==> src/rtl/riscv_defines.sv <==
// Shared fetch-path definitions: word width, canonical NOP, fetch FSM encoding
// and the FIFO entry layout pairing an instruction with its PC.
package riscv_defines;

    localparam int WORD_WIDTH = 32;

    localparam logic [WORD_WIDTH-1:0] NOP_INSTR = 32'h0000_0013;

    typedef logic [1:0] fetch_state_e;

    localparam fetch_state_e FS_BOOT  = 2'd0;
    localparam fetch_state_e FS_FETCH = 2'd1;
    localparam fetch_state_e FS_DRAIN = 2'd2;

    typedef struct packed {
        logic [WORD_WIDTH-1:0] instr;
        logic [WORD_WIDTH-1:0] pc;
    } fetch_entry_t;

endpackage

==> src/rtl/fetch_fifo.sv <==
// In-order FIFO of fetched {instr, pc} entries. Flush wins over push/pop, and a
// push into a full FIFO is accepted only when the head is popped the same cycle.
module fetch_fifo
    import riscv_defines::*;
#(
    parameter int DEPTH = 2,
    parameter int CNT_W = $clog2(DEPTH + 1)
) (
    input  logic               clk_i,
    input  logic               rst_i,
    input  logic               push,
    input  fetch_entry_t       push_data,
    input  logic               pop,
    input  logic               flush,
    output fetch_entry_t       head,
    output logic [CNT_W-1:0]   count,
    output logic               empty,
    output logic               full
);

    localparam int PTR_W = $clog2(DEPTH);

    fetch_entry_t      mem [DEPTH];
    logic [PTR_W-1:0]  rd_ptr;
    logic [PTR_W-1:0]  wr_ptr;
    logic              do_push;
    logic              do_pop;

    assign empty   = (count == '0);
    assign full    = (count == CNT_W'(DEPTH));
    assign do_pop  = pop && !empty;
    assign do_push = push && (!full || do_pop);
    assign head    = mem[rd_ptr];

    // DEPTH is a power of two, so pointers wrap by plain overflow.
    always_ff @(posedge clk_i or posedge rst_i) begin
        if (rst_i) begin
            rd_ptr <= '0;
            wr_ptr <= '0;
            count  <= '0;
        end else if (flush) begin
            rd_ptr <= '0;
            wr_ptr <= '0;
            count  <= '0;
        end else begin
            if (do_push) begin
                wr_ptr <= wr_ptr + PTR_W'(1);
            end
            if (do_pop) begin
                rd_ptr <= rd_ptr + PTR_W'(1);
            end
            count <= count + CNT_W'(do_push) - CNT_W'(do_pop);
        end
    end

    always_ff @(posedge clk_i) begin
        if (do_push && !flush) begin
            mem[wr_ptr] <= push_data;
        end
    end

endmodule

==> src/rtl/instr_prefetch_unit.sv <==
// Instruction fetch front end: credit-limited word requests, in-order response
// buffering with PCs, and redirect handling that discards stale responses.
module instr_prefetch_unit
    import riscv_defines::*;
#(
    parameter int                    DEPTH     = 2,
    parameter logic [WORD_WIDTH-1:0] BOOT_ADDR = 32'h0000_0080
) (
    input  logic                  clk_i,
    input  logic                  rst_i,
    output logic                  instr_req_o,
    output logic [WORD_WIDTH-1:0] instr_addr_o,
    input  logic                  instr_gnt_i,
    input  logic                  instr_rvalid_i,
    input  logic [WORD_WIDTH-1:0] instr_rdata_i,
    output logic [WORD_WIDTH-1:0] instruction_o,
    output logic [WORD_WIDTH-1:0] instr_pc_o,
    output logic                  instr_valid_o,
    output logic                  no_op_flag_o,
    input  logic                  instr_ready_i,
    input  logic                  branch_i,
    input  logic [WORD_WIDTH-1:0] branch_target_i
);

    localparam int CW = $clog2(DEPTH + 1);
    localparam int SW = CW + 1;

    fetch_state_e          state_q;
    fetch_state_e          state_d;
    logic [WORD_WIDTH-1:0] fetch_addr_q;
    logic [WORD_WIDTH-1:0] held_addr_q;
    logic [WORD_WIDTH-1:0] resp_pc_q;
    logic [WORD_WIDTH-1:0] target;
    logic [CW-1:0]         outstanding_q;
    logic [CW-1:0]         outstanding_d;
    logic [CW-1:0]         discard_q;
    logic [CW-1:0]         discard_d;
    logic [SW-1:0]         credit_sum;
    logic [CW-1:0]         fifo_count;
    logic                  fifo_empty;
    logic                  fifo_full;
    logic                  held_q;
    logic                  held_d;
    logic                  stale_held_q;
    logic                  stale_held_d;
    logic                  push;
    logic                  pop;
    logic                  gnt_ok;
    logic                  credit_ok;
    fetch_entry_t          head;
    fetch_entry_t          push_entry;

    assign target = branch_target_i & ~WORD_WIDTH'(3);
    assign pop    = !fifo_empty && instr_ready_i && !branch_i;

    // Counting this cycle's pop as a freed slot is what lets DEPTH=2 stream one
    // instruction per cycle against a zero-wait memory.
    assign credit_sum = SW'(fifo_count) - SW'(pop) + SW'(outstanding_q);
    assign credit_ok  = (credit_sum < SW'(DEPTH)) && !(fifo_full && !pop);

    assign instr_req_o  = held_q || ((state_q != FS_BOOT) && !branch_i && credit_ok);
    assign instr_addr_o = stale_held_q ? held_addr_q : fetch_addr_q;

    assign gnt_ok     = instr_req_o && instr_gnt_i;
    assign held_d     = instr_req_o && !instr_gnt_i;
    assign push       = instr_rvalid_i && (discard_q == '0) && !branch_i;
    assign push_entry = '{instr: instr_rdata_i, pc: resp_pc_q};

    // A held request that survives a redirect is already counted in discard,
    // so its eventual grant must not advance the new fetch stream.
    always_comb begin
        outstanding_d = outstanding_q + CW'(gnt_ok) - CW'(instr_rvalid_i);

        stale_held_d = stale_held_q;
        if (branch_i) begin
            stale_held_d = held_d;
        end else if (gnt_ok) begin
            stale_held_d = 1'b0;
        end

        discard_d = discard_q;
        if (branch_i) begin
            discard_d = outstanding_d + CW'(held_d);
        end else if (instr_rvalid_i && (discard_q != '0)) begin
            discard_d = discard_q - CW'(1);
        end

        state_d = state_q;
        if (branch_i) begin
            state_d = ((outstanding_d != '0) || held_d) ? FS_DRAIN : FS_FETCH;
        end else begin
            case (state_q)
                FS_BOOT:  state_d = FS_FETCH;
                FS_FETCH: state_d = FS_FETCH;
                FS_DRAIN: begin
                    if ((discard_d == '0) && !stale_held_d) begin
                        state_d = FS_FETCH;
                    end
                end
                default:  state_d = FS_BOOT;
            endcase
        end
    end

    always_ff @(posedge clk_i or posedge rst_i) begin
        if (rst_i) begin
            state_q       <= FS_BOOT;
            fetch_addr_q  <= BOOT_ADDR;
            held_addr_q   <= BOOT_ADDR;
            resp_pc_q     <= BOOT_ADDR;
            outstanding_q <= '0;
            discard_q     <= '0;
            held_q        <= 1'b0;
            stale_held_q  <= 1'b0;
        end else begin
            state_q       <= state_d;
            outstanding_q <= outstanding_d;
            discard_q     <= discard_d;
            held_q        <= held_d;
            stale_held_q  <= stale_held_d;
            if (held_d) begin
                held_addr_q <= instr_addr_o;
            end
            if (branch_i) begin
                fetch_addr_q <= target;
            end else if (gnt_ok && !stale_held_q) begin
                fetch_addr_q <= fetch_addr_q + WORD_WIDTH'(4);
            end
            if (branch_i) begin
                resp_pc_q <= target;
            end else if (push) begin
                resp_pc_q <= resp_pc_q + WORD_WIDTH'(4);
            end
        end
    end

    fetch_fifo #(
        .DEPTH (DEPTH),
        .CNT_W (CW)
    ) u_fifo (
        .clk_i     (clk_i),
        .rst_i     (rst_i),
        .push      (push),
        .push_data (push_entry),
        .pop       (pop),
        .flush     (branch_i),
        .head      (head),
        .count     (fifo_count),
        .empty     (fifo_empty),
        .full      (fifo_full)
    );

    // When empty, the PC output previews the next expected response address.
    assign instr_valid_o = !fifo_empty;
    assign no_op_flag_o  = fifo_empty;
    assign instruction_o = fifo_empty ? NOP_INSTR : head.instr;
    assign instr_pc_o    = fifo_empty ? resp_pc_q : head.pc;

endmodule
==> config.mk <==
export PLATFORM = asap7
export DESIGN_NAME = instr_prefetch_unit
export DESIGN_NICKNAME = d
export VERILOG_FILES = /design/src/rtl/riscv_defines.sv /design/src/rtl/fetch_fifo.sv /design/src/rtl/instr_prefetch_unit.sv
export SDC_FILE = /design/constraint.sdc
export NUM_CORES = 1
export LEC_CHECK = 0
export ABC_AREA = 1
export ABC_CLOCK_PERIOD_IN_PS = 575
export BUFFER_PORTS_ARGS = -buffer_cell BUFx4_ASAP7_75t_R
export CAP_MARGIN = 10
export CORE_MARGIN = 2
export CORE_UTILIZATION = 40
export CORNER = TC
export DETAILED_ROUTE_END_ITERATION = 10
export HOLD_SLACK_MARGIN = 5.0
export PLACE_DENSITY = 0.66
export SYNTH_ARGS = -nofsm -noshare
export SYNTH_HDL_FRONTEND = slang
export SYNTH_SLANG_ARGS = --single-unit
==> constraint.sdc <==
# times in ps, capacitances in fF
create_clock -name clk_i -period 575 [get_ports clk_i]
set_clock_uncertainty 20 [all_clocks]
set_input_delay 57.5 -clock clk_i [delete_from_list [all_inputs] [get_ports clk_i]]
set_output_delay 57.5 -clock clk_i [all_outputs]
set_load 3 [all_outputs]
==> asap7_excerpts/config.mk <==
# Excerpt of asap7/config.mk
# A value set with ?= is a default, which the design's own settings replace.
export DONT_USE_CELLS          = *x1p*_ASAP7* *xp*_ASAP7*
export DONT_USE_CELLS          += SDF* ICG*
export IO_PLACER_H             ?= M4
export IO_PLACER_V             ?= M5
export MIN_ROUTING_LAYER       ?= M2
export MIN_CLK_ROUTING_LAYER   ?= M4
export MAX_ROUTING_LAYER       ?= M7
==> asap7_excerpts/tech.lef <==
# Excerpt of asap7/lef/asap7_tech_1x_201209.lef
LAYER M2
  TYPE ROUTING ;
  DIRECTION HORIZONTAL ;
  WIDTH 0.018 ;
  PITCH 0.045 0.036 ;
END M2
LAYER M3
  TYPE ROUTING ;
  DIRECTION VERTICAL ;
  PITCH 0.036 ;
  WIDTH 0.018 ;
END M3
LAYER M4
  TYPE ROUTING ;
  DIRECTION HORIZONTAL ;
  PITCH 0.048 ;
  WIDTH 0.024 ;
END M4
LAYER M5
  TYPE ROUTING ;
  DIRECTION VERTICAL ;
  PITCH 0.048 ;
  WIDTH 0.024 ;
END M5
LAYER M6
  TYPE ROUTING ;
  DIRECTION HORIZONTAL ;
  PITCH 0.064 ;
  WIDTH 0.032 ;
END M6
LAYER M7
  TYPE ROUTING ;
  DIRECTION VERTICAL ;
  PITCH 0.064 ;
  WIDTH 0.032 ;
  TYPE ROUTING ;
  DIRECTION VERTICAL ;
END M7
# Excerpt of asap7/lef/asap7sc7p5t_28_R_1x_220121a.lef
SITE asap7sc7p5t
  CLASS CORE ;
  SIZE 0.054 BY 0.270 ;
END asap7sc7p5t
==> asap7_excerpts/setRC.tcl <==
# Excerpt of asap7/setRC.tcl
# kohm/um and fF/um, for estimates until the routed wires are extracted.
set_layer_rc -layer M2 -resistance 4.62311E-02 -capacitance 1.84542E-01
set_layer_rc -layer M3 -resistance 3.63251E-02 -capacitance 1.53955E-01
set_layer_rc -layer M4 -resistance 2.03083E-02 -capacitance 1.89434E-01
set_layer_rc -layer M5 -resistance 1.93005E-02 -capacitance 1.71593E-01
set_layer_rc -layer M6 -resistance 1.18619E-02 -capacitance 1.76146E-01
set_layer_rc -layer M7 -resistance 1.25311E-02 -capacitance 1.47030E-01
set_wire_rc -signal -resistance 3.23151E-02 -capacitance 1.73323E-01
set_wire_rc -clock -resistance 5.13971E-02 -capacitance 1.44549E-01
==> asap7_excerpts/cells.lib <==
/* Excerpt of the cell library that the flow read, with its values unchanged. It holds, for a
   selection of cell families, the type with the most total area after synthesis. Some cells of the
   worst setup path after synthesis are included. Delay tables are given for some arcs of that path.
   Further tables are examples, with their first few index points only. All files have the units and
   conditions of the first. Other cells, attributes and tables are omitted. */
/* asap7/lib/NLDM/asap7sc7p5t_AO_RVT_TT_nldm_211120.lib.gz */
library (asap7sc7p5t_AO_RVT_TT_nldm_211120) {
  delay_model : table_lookup;
  capacitive_load_unit (1,ff);
  leakage_power_unit : "1pW";
  time_unit : "1ps";
  voltage_unit : "1V";
  nom_temperature : 25;
  nom_voltage : 0.7;
  operating_conditions (PVT_0P7V_25C) {
    process : 1;
    temperature : 25;
    voltage : 0.7;
  }
  cell (AO21x1_ASAP7_75t_R) {
    area : 0.08748;
    leakage_power () {
      value : 121.333;
    }
    pin (Y) {
      direction : output;
      function : "(A1 * A2) + (B)";
    }
    pin (A1) {
      direction : input;
      capacitance : 0.556025;
    }
    pin (A2) {
      direction : input;
      capacitance : 0.57002;
    }
    pin (B) {
      direction : input;
      capacitance : 0.570737;
    }
  }
}
/* asap7/lib/NLDM/asap7sc7p5t_SEQ_RVT_TT_nldm_220123.lib */
library (asap7sc7p5t_SEQ_RVT_TT_nldm_220123) {
  power_lut_template (passive_power_template_7x1) {
    variable_1 : input_transition_time;
  }
  cell (DFFASRHQNx1_ASAP7_75t_R) {
    area : 0.37908;
    leakage_power () {
      value : 288.555;
    }
    pin (QN) {
      direction : output;
      function : "IQN";
    }
    pin (CLK) {
      direction : input;
      capacitance : 0.462899;
      internal_power () {
        when : "(!D * !RESETN * !SETN * !QN)";
        rise_power (passive_power_template_7x1) {
          index_1 ("5, 10");
          values ( \
            "0.267014, 0.264108" \
          );
        }
      }
    }
    pin (D) {
      direction : input;
      capacitance : 0.561679;
    }
    pin (RESETN) {
      direction : input;
      capacitance : 0.73979;
    }
    pin (SETN) {
      direction : input;
      capacitance : 1.07945;
    }
    ff (IQN,IQNN) {
      clear : "!SETN";
      clocked_on : "CLK";
      next_state : "!D";
      preset : "!RESETN";
    }
  }
}
/* asap7/lib/NLDM/asap7sc7p5t_SIMPLE_RVT_TT_nldm_211120.lib.gz */
library (asap7sc7p5t_SIMPLE_RVT_TT_nldm_211120) {
  lu_table_template (delay_template_7x7_x1) {
    variable_1 : input_net_transition;
    variable_2 : total_output_net_capacitance;
  }
  cell (AND3x1_ASAP7_75t_R) {
    area : 0.08748;
    pin (Y) {
      direction : output;
      function : "(A * B * C)";
      timing () {
        related_pin : "A";
        timing_sense : positive_unate;
        timing_type : combinational;
        cell_rise (delay_template_7x7_x1) {
          index_1 ("5, 10, 20, 40, 80, 160, 320");
          index_2 ("0.72, 1.44, 2.88, 5.76, 11.52, 23.04, 46.08");
          values ( \
            "21.9032, 25.6856, 32.1542, 43.9193, 66.7778, 112.209, 202.934", \
            "23.199, 27.0287, 33.423, 45.264, 68.1175, 113.545, 204.27", \
            "26.0651, 29.7847, 36.242, 48.0587, 70.9473, 116.391, 207.117", \
            "30.938, 34.7693, 41.3084, 53.1461, 75.9972, 121.454, 212.187", \
            "37.527, 41.366, 47.9587, 60.032, 83.1851, 128.678, 219.423", \
            "46.8281, 50.8046, 57.4809, 69.4922, 92.6312, 138.593, 229.408", \
            "59.5596, 63.9331, 70.9588, 83.0421, 106.127, 151.84, 243.007" \
          );
        }
      }
    }
    pin (A) {
      direction : input;
      capacitance : 0.589755;
    }
    pin (B) {
      direction : input;
      capacitance : 0.553015;
    }
    pin (C) {
      direction : input;
      capacitance : 0.55229;
    }
  }
  cell (NAND2x1_ASAP7_75t_R) {
    area : 0.08748;
    leakage_power () {
      value : 91.2355;
    }
    pin (Y) {
      direction : output;
      function : "(!A) + (!B)";
      timing () {
        related_pin : "B";
        timing_sense : negative_unate;
        timing_type : combinational;
        cell_fall (delay_template_7x7_x1) {
          index_1 ("5, 10, 20, 40, 80, 160, 320");
          index_2 ("0.72, 1.44, 2.88, 5.76, 11.52, 23.04, 46.08");
          values ( \
            "6.5223, 8.65977, 12.8212, 21.0656, 37.5115, 70.413, 136.198", \
            "8.14373, 10.2745, 14.4145, 22.6994, 39.1016, 72.107, 137.834", \
            "10.2158, 13.1088, 17.7457, 25.9856, 42.3784, 75.3163, 141.036", \
            "12.9037, 16.8992, 23.1671, 32.7547, 49.335, 82.1571, 147.899", \
            "15.9811, 21.3879, 30.0204, 43.0511, 62.8081, 95.4389, 161.352", \
            "19.2702, 26.6206, 38.4652, 56.308, 82.4591, 122.475, 188.335", \
            "21.6028, 31.7518, 47.6553, 72.2157, 108.6, 161.703, 241.635" \
          );
        }
      }
    }
    pin (A) {
      direction : input;
      capacitance : 0.990183;
    }
    pin (B) {
      direction : input;
      capacitance : 0.990331;
    }
  }
  cell (NOR2x1_ASAP7_75t_R) {
    area : 0.08748;
    leakage_power () {
      value : 82.0628;
    }
    pin (Y) {
      direction : output;
      function : "(!A * !B)";
      timing () {
        related_pin : "B";
        timing_sense : negative_unate;
        timing_type : combinational;
        cell_rise (delay_template_7x7_x1) {
          index_1 ("5, 10, 20, 40, 80, 160, 320");
          index_2 ("0.72, 1.44, 2.88, 5.76, 11.52, 23.04, 46.08");
          values ( \
            "8.21993, 11.1629, 16.8677, 28.0452, 50.4656, 95.2178, 184.709", \
            "9.71345, 12.7294, 18.3724, 29.6078, 52.0548, 96.8005, 186.4", \
            "12.2779, 15.8252, 21.623, 32.8967, 55.2697, 99.886, 189.438", \
            "15.6756, 20.4139, 27.8606, 39.4473, 61.8779, 106.531, 195.971", \
            "19.9003, 26.358, 36.3008, 51.8688, 75.5422, 120.47, 208.914", \
            "25.2662, 33.8815, 47.4124, 68.0857, 99.8104, 147.629, 237.408", \
            "31.9081, 43.0836, 61.2083, 89.1961, 132.093, 195.567, 292.277" \
          );
        }
      }
    }
    pin (A) {
      direction : input;
      capacitance : 1.00136;
    }
    pin (B) {
      direction : input;
      capacitance : 1.01718;
    }
  }
}
Yosys cells after proc, flatten, opt, wreduce, memory -nomap -nowiden:

Memories as Yosys holds them, arrays and structs flattened.
Cells that the tools add are included.

* bits in registers: 108
* RAM bits: 128
* input bits: 70
* output and inout port bits: 99
* logic and storage cells: 90
* memories: 1

Memory list
* u_fifo.mem: words 2, width 64, read ports 1, clocked after memory_dff 0, write ports 1, RTL line fetch_fifo.sv:23 `fetch_entry_t mem [DEPTH];`

* $add $sub $neg: 12
* magnitude comparators: 1
* eq/ne operators: 4
* mux-type cells: 22
* reductions and logical operators: 39

Operators with widths (count)
* $mux 32: 7
* $add 32x3->32 const B: 2
* $logic_and 1x1->1: 16
* $reduce_bool 2->1: 7
* $mux 2: 6
* $logic_not 1->1: 8
* $logic_not 2->1: 4
* $mux 1: 8
* $add 2x1->2: 3
* $eq 2x2->1 const B: 2
* $pmux 2 s2: 1
* $sub 2x1->2: 2
* $add 3x2->3: 1
* $logic_or 1x1->1: 3
* $lt 3x2->1 const B: 1
* $ne 3x3->1 const B: 1
* $sub 2x1->3: 1
* $add 1x1->1 const B: 2
* $eq 2x1->1 const B: 1
* $reduce_or 2->1: 1
* $sub 2x1->2 const B: 1

Logic depth before layout (Yosys ltp):

* depth after elaboration: 20
* mapped depth: 15
* depth with buffers taken out: 14

Modules after synthesis:

Synthesis repeated with hierarchy kept, for this count alone.

* cell total of the unflattened synthesis: 1491
* area, all modules: 191.173 um2

Modules (own cells, without submodules)
* instr_prefetch_unit: instances 1, cells each 839, area each 104.553 um2, seq. area each 37.908 um2
* fetch_fifo: instances 1, cells each 652, area each 86.620 um2, seq. area each 38.841 um2

Worst setup path before layout:

OpenSTA, ideal clock, no wires.

* path type: reg2reg
* from: register resp_pc_q[2]
* to: register resp_pc_q[27]
* library setup time: 28.1 ps
* arrival: 351.0 ps
* required time: 526.9 ps
* setup slack: 175.9 ps
* cell stages (with the launch flop): 13
* buffers on the path: 1
* clock period less this slack: 399.1 ps
* cells stage by stage: DFFASRHQNx1 NOR2x1 AND3x1 AND2x2 NAND2x1 NOR2x1 NAND3x1 NOR2x1 AND3x1 BUFx3 NAND2x1 XOR2x2 OAI21x1

* word-level cells in the longest chain between the ends: 3

RTL lines
* start, declared: RTL line instr_prefetch_unit.sv:32 `logic [WORD_WIDTH-1:0] resp_pc_q;`
* start signal, assigned: RTL line instr_prefetch_unit.sv:130 `resp_pc_q <= target;`
* start signal, assigned: RTL line instr_prefetch_unit.sv:132 `resp_pc_q <= resp_pc_q + WORD_WIDTH'(4);`
* $add 32x3->32: RTL line instr_prefetch_unit.sv:132
* $mux 32: RTL line instr_prefetch_unit.sv:131 `end else if (push) begin`
* $mux 32: RTL line instr_prefetch_unit.sv:129 `if (branch_i) begin`

Every way passes these cells. The select of a mux whose other input is x is not followed.
A chain may end at the register's enable or synchronous reset.

Worst setup path after layout:

* from: register u_fifo.count[0]
* to: output instr_pc_o[9]

* word-level cells in the longest chain between the ends: 2

RTL lines
* start, declared: RTL line fetch_fifo.sv:16 `output logic [CNT_W-1:0] count,`
* start signal, assigned: RTL line fetch_fifo.sv:52 `count <= count + CNT_W'(do_push) - CNT_W'(do_pop);`
* $logic_not 2->1: RTL line fetch_fifo.sv:29 `assign empty = (count == '0);`
* $mux 32: RTL line instr_prefetch_unit.sv:157 `assign instr_pc_o = fifo_empty ? resp_pc_q : head.pc;`
* end, declared: RTL line instr_prefetch_unit.sv:17 `output logic [WORD_WIDTH-1:0] instr_pc_o,`

Every way passes these cells.

The excerpt's cells in the synthesized netlist:

Cells by type
* DFFASRHQNx1: count 104, area of all instances 39.424 um2
* AO21x1: count 196, area of all instances 17.146 um2
* NOR2x1: count 194, area of all instances 16.971 um2
* NAND2x1: count 112, area of all instances 9.798 um2
* AND3x1: count 24, area of all instances 2.100 um2
* other types (27): count 708, area of all instances 93.487 um2
* total: count 1338, area of all instances 178.926 um2

Slew, load and delay along the worst setup path after synthesis:

OpenSTA, ideal clock, no wires.

* path type: reg2reg
* launch clock arrival: 0.0 ps

Arcs
* DFFASRHQNx1: arc CLK->QN, edge in and out rise->fall, input transition 0.0 ps, load 2.14 fF, cell delay 60.8 ps, output arrival 60.8 ps
* NOR2x1: arc A->Y, edge in and out fall->rise, input transition 32.8 ps, load 2.26 fF, cell delay 22.8 ps, output arrival 83.6 ps
* AND3x1: arc A->Y, edge in and out rise->rise, input transition 28.8 ps, load 1.64 fF, cell delay 32.9 ps, output arrival 116.5 ps
* AND2x2: arc B->Y, edge in and out rise->rise, input transition 20.9 ps, load 1.61 fF, cell delay 24.7 ps, output arrival 141.2 ps
* NAND2x1: arc B->Y, edge in and out rise->fall, input transition 13.0 ps, load 2.53 fF, cell delay 14.3 ps, output arrival 155.6 ps
* NOR2x1: arc B->Y, edge in and out fall->rise, input transition 22.0 ps, load 3.65 fF, cell delay 25.3 ps, output arrival 180.9 ps
* NAND3x1: arc A->Y, edge in and out rise->fall, input transition 38.2 ps, load 6.36 fF, cell delay 33.3 ps, output arrival 214.2 ps
* NOR2x1: arc B->Y, edge in and out fall->rise, input transition 47.9 ps, load 2.27 fF, cell delay 26.1 ps, output arrival 240.3 ps
* AND3x1: arc A->Y, edge in and out rise->rise, input transition 32.8 ps, load 0.63 fF, cell delay 28.7 ps, output arrival 269.0 ps
* BUFx3: arc A->Y, edge in and out rise->rise, input transition 12.7 ps, load 5.63 fF, cell delay 24.4 ps, output arrival 293.4 ps
* NAND2x1: arc B->Y, edge in and out rise->fall, input transition 20.6 ps, load 2.47 fF, cell delay 16.6 ps, output arrival 310.0 ps
* XOR2x2: arc A->Y, edge in and out fall->fall, input transition 20.8 ps, load 0.95 fF, cell delay 29.8 ps, output arrival 339.8 ps
* OAI21x1: arc A2->Y, edge in and out fall->rise, input transition 10.4 ps, load 0.56 fF, cell delay 11.2 ps, output arrival 351.0 ps

* arrival: 351.0 ps
* required time: 526.9 ps
* setup slack: 175.9 ps

==> run metrics <==
post-synthesis register bit count=228; Syn Area/Cell=0.134 um2; worst hold path type=in -> async; Compound-Gate Fraction of Synth Area=29.5%; largest stage delay on the critical path=78 ps; clk buf depth=3; RSZ-0062 raised after global routing=false; Hold Buf Count CTS=206; Tcrit/Tclk final=93.7%; post-synthesis simple-gate area fraction=20.6%; Die W=25.1 um; leading area contributor after synthesis=DFFASRHQNx1; FF-to-FF End=fetch_addr_q[6]; Critical Path End Type=primary output; Fin. Hold Viols=0; adder-cell share of the synthesized area=0%; final WL=4120 um; Power Density=9700 nW/um2; critical path data required time=498 ps; Cells after Synth=1,338; # clock sinks=228; WHS=12.1 ps; row cnt=77; Area contributors post-synth=DFFASRHQNx1 22%, DFFHQNx1 20%, AO21x1 9.6%, NOR2x1 9.5%, NAND2x1 5.5%; post-detailed-route count of antenna-violating nets=0; ANT cells=0; Lkg Pwr=175 nW; yosys warns=1; register area share after synthesis=42.2%; Period minus WS final=539 ps; DR iter-0 viols=388; Max Cap Violations=0; nature of the critical path startpoint=flop; final cell utilization of the core=50.7%; critical path's slowest cell=DFFASRHQNx1; largest net degree at the start of global routing=126; outcome=finished with violations; first-pass GRT wire length=6490 um; Nets=1,843; setup TNS=0 ps; R2R cell count=12; largest family of logic cells by synthesized area=compound AO/OA/AOI/OAI gates; Num CTS Buffers=29; fmax=1860 MHz; P&R area growth vs syn=24.0%; htree depth=1; Post-CTS Setup Inserts=0; top post-synthesis cells by count=196 x AO21x1, 194 x NOR2x1, 124 x DFFHQNx1, 112 x NAND2x1, 104 x DFFASRHQNx1; vias post-DR=13,457; Final HPWL DP=2770 um; die area=632 um2; share of cells above drive strength 1=36.5%; CP Cell Sequence=AND2x2 -> INVx2 -> BUFx6f -> OA22x2 -> BUFx4; post-synth top area share=22.0%; Cell Area, Synth=179 um2; # IOs=169; number of global-route vias before repair=12,329; Starting Density=40.9%; worst-path fanout max=65; CTS tree=built; Die Ht=25.1 um; drt wl/cell=2.12 um; violated checks=max-slew violations; CP arrival=461 ps; GRT Total Usage=7.59%; clk slew on worst S/H paths=16 ps; GRT overflow=0; count leader, synth=AO21x1; CP Class=reg -> out; most common flop cell mapped by yosys=DFFHQNx1; slew at the pin with the worst max-slew slack=326 ps; R2R Setup Slk=124 ps; M4 Wirelength=397 um; relative slew slack=-1.77%; M3 wire len=1850 um; Pins Over Slew Limit=18; CTS resizes=0; DRT Pass-1 Iters=4; post-synthesis async set-or-reset flop share=45.6%; DRC viols=0; Core Area=438 um2; Clock Tree Root=BUFx4; Distinct cells, synth=32; Port Buffers=164; Worst-Skew Late Latency=106 ps; final setup fails=0; post-synthesis xor/xnor area fraction=1.34%; reg-to-reg startpoint=u_fifo.count[0]; Vias/cell=6.92; number of fill cells=2,200; M2 WL=1730 um; worst vdd ir=0.00396 V; Placer Congestion=0.547
stage by stage:
stage	cell area, um2	setup slack (ps)	power, mW	std cells
2_1_floorplan	183	97.6	1.57	1442
3_3_place_gp	200	90.7	1.72	1688
3_5_place_dp	200	88.3	1.73	1688
4_1_cts	222	57.6	2.16	1943
5_1_grt	222	21.4	2.23	1945
6_report	222	36.2	2.15	1945
sequential cells by signal (all words and copies together), names as in the netlist:
signal         count
held_q             1
u_fifo.rd_ptr      1
resp_pc_q         30
fetch_addr_q      30
u_fifo.wr_ptr      1
outstanding_q      2
stale_held_q       1
discard_q          2
u_fifo.mem       124
u_fifo.count       2
held_addr_q       32
state_q            2
where the power goes:
group	switching, mW	internal, mW
clock network	0.173	0.203
logic	0.404	0.462
registers	0.157	0.754
total	0.733	1.42
final cells by class:
type                    instances  area (um2)  share of cell area [%]
inverters                      96        4.36                    1.96
multi-input cells             922        92.0                    41.5
clock inverters                 6       0.437                   0.197
well taps                     154        4.49                    2.02
tie cells                     106        4.64                    2.09
repair buffers                390        34.1                    15.4
clock buffers                  43        6.24                    2.81
flip-flops and latches        228        75.6                    34.1
cells in the final DEF, fill, tap and decap left out, drive strengths merged:
master,instances
NAND3,8
BUF,433
TIEHI,104
TIELO,2
AO221,10
NOR3,5
AND4,2
OAI21,73
OR2,1
OA211,15
AOI22,4
AND2,47
OA21,92
OR4,1
NOR2,195
OA22,39
AOI21,71
AO21,196
AND3,24
XOR2,15
DFFASRHQN,104
INV,102
DFFHQN,124
NAND2,114
OR3,10
per-layer routing:
metal,global-route usage (%),up-vias,share of wire (%)
M7,0,-,0
M6,0,0,0
M5,1.74,0,3.4
M4,2.49,124,9.6
M3,14.0,694,45
M2,19.0,7402,42
M1,-,5237,-
worst max path at each step:
stage,from,to,slack [ps],depth (start not counted)
5_1_grt,u_fifo.count[0],instr_pc_o[15],21,6
2_1_floorplan,rst_i,fetch_addr_q[7],98,1
4_1_cts,u_fifo.count[0],instr_pc_o[15],58,6
3_5_place_dp,branch_i,fetch_addr_q[16],88,13
3_3_place_gp,branch_i,fetch_addr_q[4],91,13
6_report,u_fifo.count[0],instr_pc_o[9],36,5
logic make-up (layout without fill, tap and decap cells):
family                    count (synthesis)  after routing
DFF                                     228            228
buffers and inverters                   186            535
other                                     2            106
and+or+nand+nor                         407            407
xor gates and xnor gates                 15             15
AOI/OAI and AO/OA                       500            500
worst max-delay path, delay by kind of cell, from the launching register on:
family                 cells  cell delay (ps)
DFF                        1               78
and+or+nand+nor            1               76
buffers and inverters      3               84
AOI/OAI and AO/OA          1               62
Note: power is estimated with default switching activity, not from simulation.
